$ cat src/rtl/fetch_unit.sv
// Instruction fetch stage: owns the PC, fetches one word at a time over a
// single-outstanding req/gnt/rvalid memory port, and hands it to decode.
module fetch_unit #(
  parameter logic [31:0] RESET_PC = 32'h0000_0000
) (
  input  logic        clk,
  input  logic        rst_n,
  output logic        imem_req,
  output logic [31:0] imem_addr,
  input  logic        imem_gnt,
  input  logic        imem_rvalid,
  input  logic [31:0] imem_rdata,
  output logic        instr_valid,
  input  logic        instr_ready,
  output logic [31:0] instr,
  output logic [31:0] pc,
  output logic [6:0]  op,
  output logic [2:0]  funct3,
  output logic        funct7_5,
  input  logic [1:0]  pc_src,
  input  logic [31:0] imm_ext,
  input  logic [31:0] jalr_target,
  output logic        fetch_fault,
  output logic [31:0] retired
);

  typedef enum logic [1:0] {REQ, WAIT, HOLD, FAULT} state_t;

  localparam logic [31:0] NOP = 32'h0000_0013;

  state_t      state, state_next;
  logic [31:0] pc_next, instr_next, retired_next, target;
  logic        fault_next;

  always_ff @(posedge clk or negedge rst_n) begin
    if (!rst_n) begin
      state       <= REQ;
      pc          <= RESET_PC;
      instr       <= NOP;
      retired     <= '0;
      fetch_fault <= 1'b0;
    end else begin
      state       <= state_next;
      pc          <= pc_next;
      instr       <= instr_next;
      retired     <= retired_next;
      fetch_fault <= fault_next;
    end
  end

  // Reserved select 11 falls through to the sequential pc+4 path.
  always_comb begin
    target = pc + 32'd4;
    case (pc_src)
      2'b01:   target = pc + imm_ext;
      2'b10:   target = jalr_target & ~32'd1;
      default: target = pc + 32'd4;
    endcase
  end

  always_comb begin
    state_next   = state;
    pc_next      = pc;
    instr_next   = instr;
    retired_next = retired;
    fault_next   = fetch_fault;
    case (state)
      REQ: begin
        if (imem_gnt) state_next = WAIT;
      end
      WAIT: begin
        if (imem_rvalid) begin
          instr_next = imem_rdata;
          state_next = HOLD;
        end
      end
      HOLD: begin
        if (instr_ready) begin
          pc_next      = target;
          retired_next = retired + 32'd1;
          if (target[1:0] == 2'b00) begin
            state_next = REQ;
          end else begin
            fault_next = 1'b1;
            state_next = FAULT;
          end
        end
      end
      default: state_next = FAULT;
    endcase
  end

  // Handshake outputs decode straight from the state so async reset shows at once.
  assign imem_req    = (state == REQ);
  assign instr_valid = (state == HOLD);
  assign imem_addr   = pc;
  assign op          = instr[6:0];
  assign funct3      = instr[14:12];
  assign funct7_5    = instr[30];

endmodule
$ cat config.mk
export PLATFORM = ihp-sg13g2
export DESIGN_NAME = fetch_unit
export DESIGN_NICKNAME = d
export VERILOG_FILES = /design/src/rtl/fetch_unit.sv
export SDC_FILE = /design/constraint.sdc
export NUM_CORES = 1
export LEC_CHECK = 0
export ABC_CLOCK_PERIOD_IN_PS = 4450
export BUFFER_PORTS_ARGS = -buffer_cell sg13g2_buf_2
export CORE_MARGIN = 25
export CORE_UTILIZATION = 50
export DETAILED_ROUTE_END_ITERATION = 6
export GPL_TIMING_DRIVEN = 0
export HOLD_SLACK_MARGIN = 0.15
export PLACE_DENSITY = 0.78
export SYNTH_ARGS = -nofsm -noshare
export SYNTH_HDL_FRONTEND = slang
export SYNTH_SLANG_ARGS = --single-unit
$ cat constraint.sdc
create_clock -name clk -period 4.45 [get_ports clk]
set_clock_uncertainty 0.2 [all_clocks]
set_input_delay 0.89 -clock clk [delete_from_list [all_inputs] [get_ports clk]]
set_output_delay 0.89 -clock clk [all_outputs]
set_load 0.01 [all_outputs]
==> results of run 1 <==
-- worst register-to-register path, stage delays in order (launching register included) --
cell             delay [ps]
sg13g2_dfrbpq_1         220
sg13g2_buf_1            120
sg13g2_buf_1            200
sg13g2_and4_1           200
sg13g2_buf_1            120
sg13g2_and4_1           240
sg13g2_and4_1           210
sg13g2_and4_1           230
sg13g2_and3_1           190
sg13g2_and4_1           170
sg13g2_buf_1            140
sg13g2_and4_1           180
sg13g2_buf_1            120
sg13g2_and4_1           180
sg13g2_buf_1            130
sg13g2_nand4_1          160
sg13g2_xnor2_1          140
sg13g2_o21ai_1          100
sg13g2_a21oi_1           80
sg13g2_a21oi_1           90
sg13g2_nand3_1           90
-- flip-flops by register name, summed over array words and instances (netlist names) --
| name | flops |
|---|---|
| imem_addr | 32 |
| instr | 32 |
| retired | 32 |
| state | 2 |
| fetch_fault | 1 |
-- metrics by stage --
stage | util, % | hold WS [ps] | instance area, um2 | setup WS, ps
final | 69.7 | 151 | 17100 | 478
after floorplan | - | 81.4 | 12700 | 895
after global routing | 69.7 | 161 | 17100 | 321
after detailed placement | 61.9 | 73.0 | 15200 | 385
after CTS | 69.7 | 151 | 17100 | 673
after global placement | 60.3 | 72.9 | 14800 | 498
-- logic make-up after synthesis --
kind of cell | share of synthesized area (%)
mux | 5.43
flops | 38.2
xor+xnor | 10.1
compound gates | 16.0
buf+inv | 8.90
simple gates | 21.4
-- what timing repair did --
| item | in CTS | in global routing |
|---|---|---|
| resized for setup | 0 | 0 |
| endpoints found under the hold margin | 59 | 0 |
| hold buffers | 67 | 0 |
-- layer usage --
layer | share of wire (%) | routed length, um
Metal5 | 0 | 0
Metal4 | 5.5 | 2270
Metal3 | 47 | 19200
Metal2 | 48 | 19800
-- path summary, 6_finish.rpt --
check	startpoint	end	slack, ps	depth (start not counted)
setup / recovery	instr_ready	retired[31]$_DFFE_PN0P_	480	16
hold reg to reg	retired[11]$_DFFE_PN0P_	retired[12]$_DFFE_PN0P_	150	2
min in group asynchronous	rst_n	imem_addr[25]$_DFFE_PN0P_	810	2
hold / removal	retired[11]$_DFFE_PN0P_	retired[12]$_DFFE_PN0P_	150	2
max in group asynchronous	rst_n	retired[27]$_DFFE_PN0P_	2430	5
setup reg to reg	imem_addr[4]$_DFFE_PN0P_	imem_addr[31]$_DFFE_PN0P_	840	20
-- power by group through the flow --
stage | Sequential, mW | Combinational, mW | Clock [mW]
4_1_cts | 1.74 | 1.99 | 0.843
6_report | 1.76 | 2.04 | 0.854
3_5_place_dp | 1.76 | 1.76 | 0
2_1_floorplan | 1.78 | 1.02 | 0
5_1_grt | 1.78 | 2.20 | 0.890
3_3_place_gp | 1.75 | 1.69 | 0
-- cell usage after synthesis --
cell	instances	share of area (%)
sg13g2_a21o_1	23	2.3
sg13g2_a21oi_1	57	4.1
sg13g2_a221oi_1	23	2.6
sg13g2_a22oi_1	19	1.6
sg13g2_and2_1	28	2.0
sg13g2_and2_2	2	0.17
sg13g2_and3_1	7	0.70
sg13g2_and4_1	7	0.80
sg13g2_and4_2	2	0.26
sg13g2_buf_1	120	6.9
sg13g2_buf_4	1	0.11
sg13g2_buf_8	2	0.37
sg13g2_dfrbpq_1	99	38
sg13g2_inv_1	36	1.5
sg13g2_mux2_1	38	5.4
sg13g2_nand2_1	74	4.2
sg13g2_nand2b_1	18	1.3
sg13g2_nand3_1	29	2.1
sg13g2_nand3b_1	11	1.1
sg13g2_nand4_1	8	0.69
sg13g2_nor2_1	58	3.3
sg13g2_nor2_2	1	0.086
sg13g2_nor2b_1	4	0.29
sg13g2_nor3_1	25	1.8
sg13g2_nor4_1	8	0.69
sg13g2_nor4_2	3	0.51
sg13g2_o21ai_1	75	5.4
sg13g2_or2_1	12	0.86
sg13g2_or3_1	3	0.30
sg13g2_or4_1	2	0.23
sg13g2_xnor2_1	55	6.3
sg13g2_xor2_1	33	3.8
-- layout make-up --
type | count | area, um2
clock inverters | 13 | 70.8
flip-flops and latches | 99 | 4850
clock buffers | 17 | 749
inverters | 36 | 196
repair buffers | 353 | 3590
plain buffers | 123 | 933
fillers | 1131 | 7450
multi-input cells | 625 | 6710
==> run metrics, run 1 <==
status complete, but fails checks; violations in the final reports max-fanout violations; signal arrival time at the worst endpoint 3950 ps; Diodes inserted 0; Max Buffers Root-to-Sink 2; highest-count cells in the layout ignoring fill and taps 232 x sg13g2_buf_2, 174 x sg13g2_buf_1, 99 x sg13g2_dfrbpq_1; number of warning messages in the yosys log 1; part of the power in registers 37.8%; relative slew slack 84.4%; I/O pins 245; min Tclk post-route 3970 ps; max-capacitance violation count 0; wire length of the first global-routing pass 60500 um; achievable frequency 252 MHz; H-tree lvl count 4; Tapcell Cnt 0; Metal4 routing resource usage after global routing 0.482%; overall die area 43800 um2; global-route Metal3 utilization 20.3%; relative area change from synthesis to final layout 34.8%; Critical Path Start Type primary input; net switching power of the design 1.51 mW; Critical Path RT 4430 ps; cell area after synthesis 12700 um2; clock buffer count from CTS 17; Detailed Route WL 41200 um; register bit total from synthesis 99; overall routing resource usage 12.2%; max-slew violation total from the final report 0; starting DRC count in detailed routing 700; cell chain of the critical path buf_2 -> nand3b_1 -> buf_4 -> nor4_2 -> nand4_1 -> nor4_2 -> nand4_1 -> nor4_2 -> and4_2 -> and4_2 -> nand4_1 -> nor2_2 -> and2_2 -> and2_2 -> nand3_1 -> xnor2_1; share of power burned in the clock network 18.3%; period utilisation layout 89.3%; clock tree from TritonCTS done; leading cell type in the layout, fill and taps excluded sg13g2_buf_2; insertion delay to the later sink of the worst-skew pair 300 ps; gate count after technology mapping 883; setup TNS 0 ps; Final setup viols 0; setup repair after global routing missed its margin no; DRC 0; routed vias 7934; Core Box Area 24500 um2; register clock-pin slew on the reported worst setup and hold paths 30 ps; worst path bufs/invs 2; chip height 209 um; Slew @ Worst Pin 392 ps; synthesized net count 986; highest-utilization routing layer at the global route stage Metal2; cell count after placement 1169; Metal2 capacity usage during global routing 29.0%; per-instance average area after synthesis 14.4 um2; global placer's final weighted congestion 0.605; Critical Path Sink Type flip-flop; TritonCTS sink count 99; maximum fanout encountered on the critical timing path 5; P per Cell Area 272 nW/um2; GR Overflow Total 0; Max rail drop VDD 4.27 mV; antenna violations before repair 0; critical path class primary input to flip-flop; total chip power 4.65 mW; number of cell rows 41; Detail Placement HPWL 29900 um; Cell Count, Final, Fillers Out 1266; P_leak 605 nW; largest delay contributor family on the critical path simple AND/OR/NAND/NOR gates; number of unique standard cell types used by synthesis 32; clock root buffer sg13g2_buf_8; Logic pwr share 43.9%; max-fanout violation count 1; via count of the first global-routing pass 7702; share of layout cells above drive strength 1 20.5%; internal power summed over all cells 3.15 mW; pin count of the biggest net entering global routing 17; sequential share of the synthesized area 38.2%; WL per Instance 32.6 um; Min-Delay Path Class flip-flop to flip-flop; first-pass iteration count of the detailed router 6; Die Width 209 um; net switching share of the total power 32.4%; port buffer count 232; number of nets with antenna violations after routing 0; drt via density 6.27; largest incremental delay on the critical path 360 ps; post-CTS setup buffer count 0; initial standard-cell utilization of the core 51.7%; cell at the slowest stage of the critical path sg13g2_nand4_1; nets@finish 1358; endpoints failing hold 0
(Power assumes the default switching activity.)
==> inputs of run 2 (changes only) <==
==> constraint.sdc (replaced) <==
create_clock -name clk -period 4.45 [get_ports clk]
set_clock_uncertainty 0.2 [all_clocks]
set_input_delay 0.445 -clock clk [delete_from_list [all_inputs] [get_ports clk]]
set_output_delay 0.445 -clock clk [all_outputs]
set_load 0.01 [all_outputs]
==> run metrics, run 2 (synthesis results as in run 1) <==
status complete, but fails checks; violations in the final reports max-fanout violations; largest incremental delay on the critical path 380 ps; achievable frequency 268 MHz; worst path bufs/invs 2; P per Cell Area 269 nW/um2; GR Overflow Total 0; port buffer count 232; wire length of the first global-routing pass 65200 um; P_leak 591 nW; period utilisation layout 83.8%; Metal4 routing resource usage after global routing 0.659%; internal power summed over all cells 3.18 mW; Min-Delay Path Class flip-flop to flip-flop; Post-CTS Hold Buffers 99; clock root buffer sg13g2_buf_8; Detailed Route WL 44500 um; starting DRC count in detailed routing 859; WL per Instance 34.3 um; worst min-delay path startpoint retired[11]$_DFFE_PN0P_; overall routing resource usage 13.2%; Slew @ Worst Pin 390 ps; relative slew slack 84.5%; Critical R2R Capture retired[31]$_DFFE_PN0P_; DRC 0; Max Buffers Root-to-Sink 2; Filler cells 1062; Logic pwr share 44.4%; min Tclk post-route 3730 ps; share of power burned in the clock network 18.0%; max-slew violation total from the final report 0; endpoints failing hold 0; Critical Path Start Type flip-flop; Detail Placement HPWL 29900 um; area taken by multi-input logic gates 6710 um2; Critical Path Sink Type flip-flop; relative area change from synthesis to final layout 38.9%; slack of the worst reg-to-reg path 720 ps; Tapcell Cnt 0; Die Width 209 um; first-pass iteration count of the detailed router 5; number of cell instances on the worst register-to-register path 16; final-layout worst hold slack 147 ps; insertion delay to the later sink of the worst-skew pair 310 ps; part of the power in registers 37.6%; drt via density 6.45; max-capacitance violation count 0; clock buffer count from CTS 17; TritonCTS sink count 99; Final setup viols 0; net switching power of the design 1.56 mW; number of nets with antenna violations after routing 0; cell chain of the critical path buf_8 -> nand3b_1 -> buf_4 -> nor4_2 -> nand4_1 -> nor4_2 -> nand4_1 -> nor4_2 -> and4_2 -> and4_2 -> nand4_1 -> nor2_2 -> and2_2 -> and2_2 -> nand3_1 -> xnor2_1; clock tree from TritonCTS done; nets@finish 1390; I/O pins 245; hold path cells 2; Crit Reg-Reg Startpoint state[0]$_DFFE_PN0P_; Core Box Area 24500 um2; share of layout cells above drive strength 1 20.0%; antenna violations before repair 0; signal arrival time at the worst endpoint 3720 ps; global placer's final weighted congestion 0.605; chip height 209 um; via count of the first global-routing pass 7988; pin count of the biggest net entering global routing 17; leading cell type in the layout, fill and taps excluded sg13g2_buf_2; cell at the slowest stage of the critical path sg13g2_nand4_1; maximum fanout encountered on the critical timing path 7; Critical Path RT 4440 ps; setup TNS 0 ps; global-route Metal3 utilization 20.5%; register clock-pin slew on the reported worst setup and hold paths 30 ps; initial standard-cell utilization of the core 51.7%; largest delay contributor family on the critical path simple AND/OR/NAND/NOR gates; Max rail drop VDD 6.87 mV; net switching share of the total power 32.9%; routed vias 8374; overall die area 43800 um2; critical path class flip-flop to flip-flop; highest-utilization routing layer at the global route stage Metal2; highest-count cells in the layout ignoring fill and taps 232 x sg13g2_buf_2, 174 x sg13g2_buf_1, 99 x sg13g2_dfrbpq_1, 99 x sg13g2_dlygate4sd3_1, 75 x sg13g2_o21ai_1; cells resized by post-CTS repair 0; H-tree lvl count 4; area occupied by registers 4850 um2; post-CTS setup buffer count 0; max-fanout violation count 1; Diodes inserted 0; setup repair after global routing missed its margin no; Metal2 capacity usage during global routing 32.9%; number of cell rows 41; end of the worst hold path retired[12]$_DFFE_PN0P_
run 2: cell count changes in the layout (fill, tap and decap cells not counted), sizes merged:
cell	previous run	this run
dlygate4sd3	67	99
run 2: layout make-up:
type	instances	share of cell area (%)
Sequential cell	99	27.5
Clock inverter	13	0.402
Timing Repair Buffer	385	23.3
Inverter	36	1.11
Multi-Input combinational cell	625	38.1
Buffer	123	5.29
Clock buffer	17	4.25
run 2: tightest hold or removal path, stage by stage (launching register included):
cell and delay (ps):
sg13g2_dfrbpq_1 200, sg13g2_nand2_1 50, sg13g2_xnor2_1 60
run 2: worst max path at each step:
| stage | startpoint | endpoint | cells past startpoint | slack (ps) |
|---|---|---|---|---|
| after global routing | imem_addr[4]$_DFFE_PN0P_ | imem_addr[31]$_DFFE_PN0P_ | 20 | 540 |
| after CTS | imem_addr[4]$_DFFE_PN0P_ | imem_addr[31]$_DFFE_PN0P_ | 20 | 860 |
| after global placement | instr_ready | retired[31]$_DFFE_PN0P_ | 16 | 940 |
| after floorplan | instr_ready | retired[31]$_DFFE_PN0P_ | 15 | 1340 |
| after detailed placement | instr_ready | retired[31]$_DFFE_PN0P_ | 16 | 830 |
| final | state[0]$_DFFE_PN0P_ | retired[31]$_DFFE_PN0P_ | 16 | 720 |
run 2: through the flow:
step           power (mW)  area (um2)  std cells  util, %  setup WS (ps)
2_1_floorplan        2.80       12700        883        -           1340
3_3_place_gp         3.44       14800       1115     60.3            943
3_5_place_dp         3.53       15200       1169     61.9            830
4_1_cts              4.61       17600       1298     71.8            860
5_1_grt              4.96       17600       1298     71.8            543
6_report             4.74       17600       1298     71.8            720
run 2: power by group through the flow:
| stage | clock (mW) | sequential [mW] | combinational, mW |
|---|---|---|---|
| after floorplan | 0 | 1.78 | 1.02 |
| after global placement | 0 | 1.75 | 1.69 |
| after detailed placement | 0 | 1.76 | 1.76 |
| after CTS | 0.843 | 1.75 | 2.02 |
| after global routing | 0.892 | 1.80 | 2.27 |
| final | 0.855 | 1.78 | 2.10 |
run 2: layer usage:
| layer | wire length, um | part of all wire, % |
|---|---|---|
| Metal5 | 63 | 0.14 |
| Metal4 | 3010 | 6.8 |
| Metal2 | 21500 | 48 |
| Metal3 | 19900 | 45 |
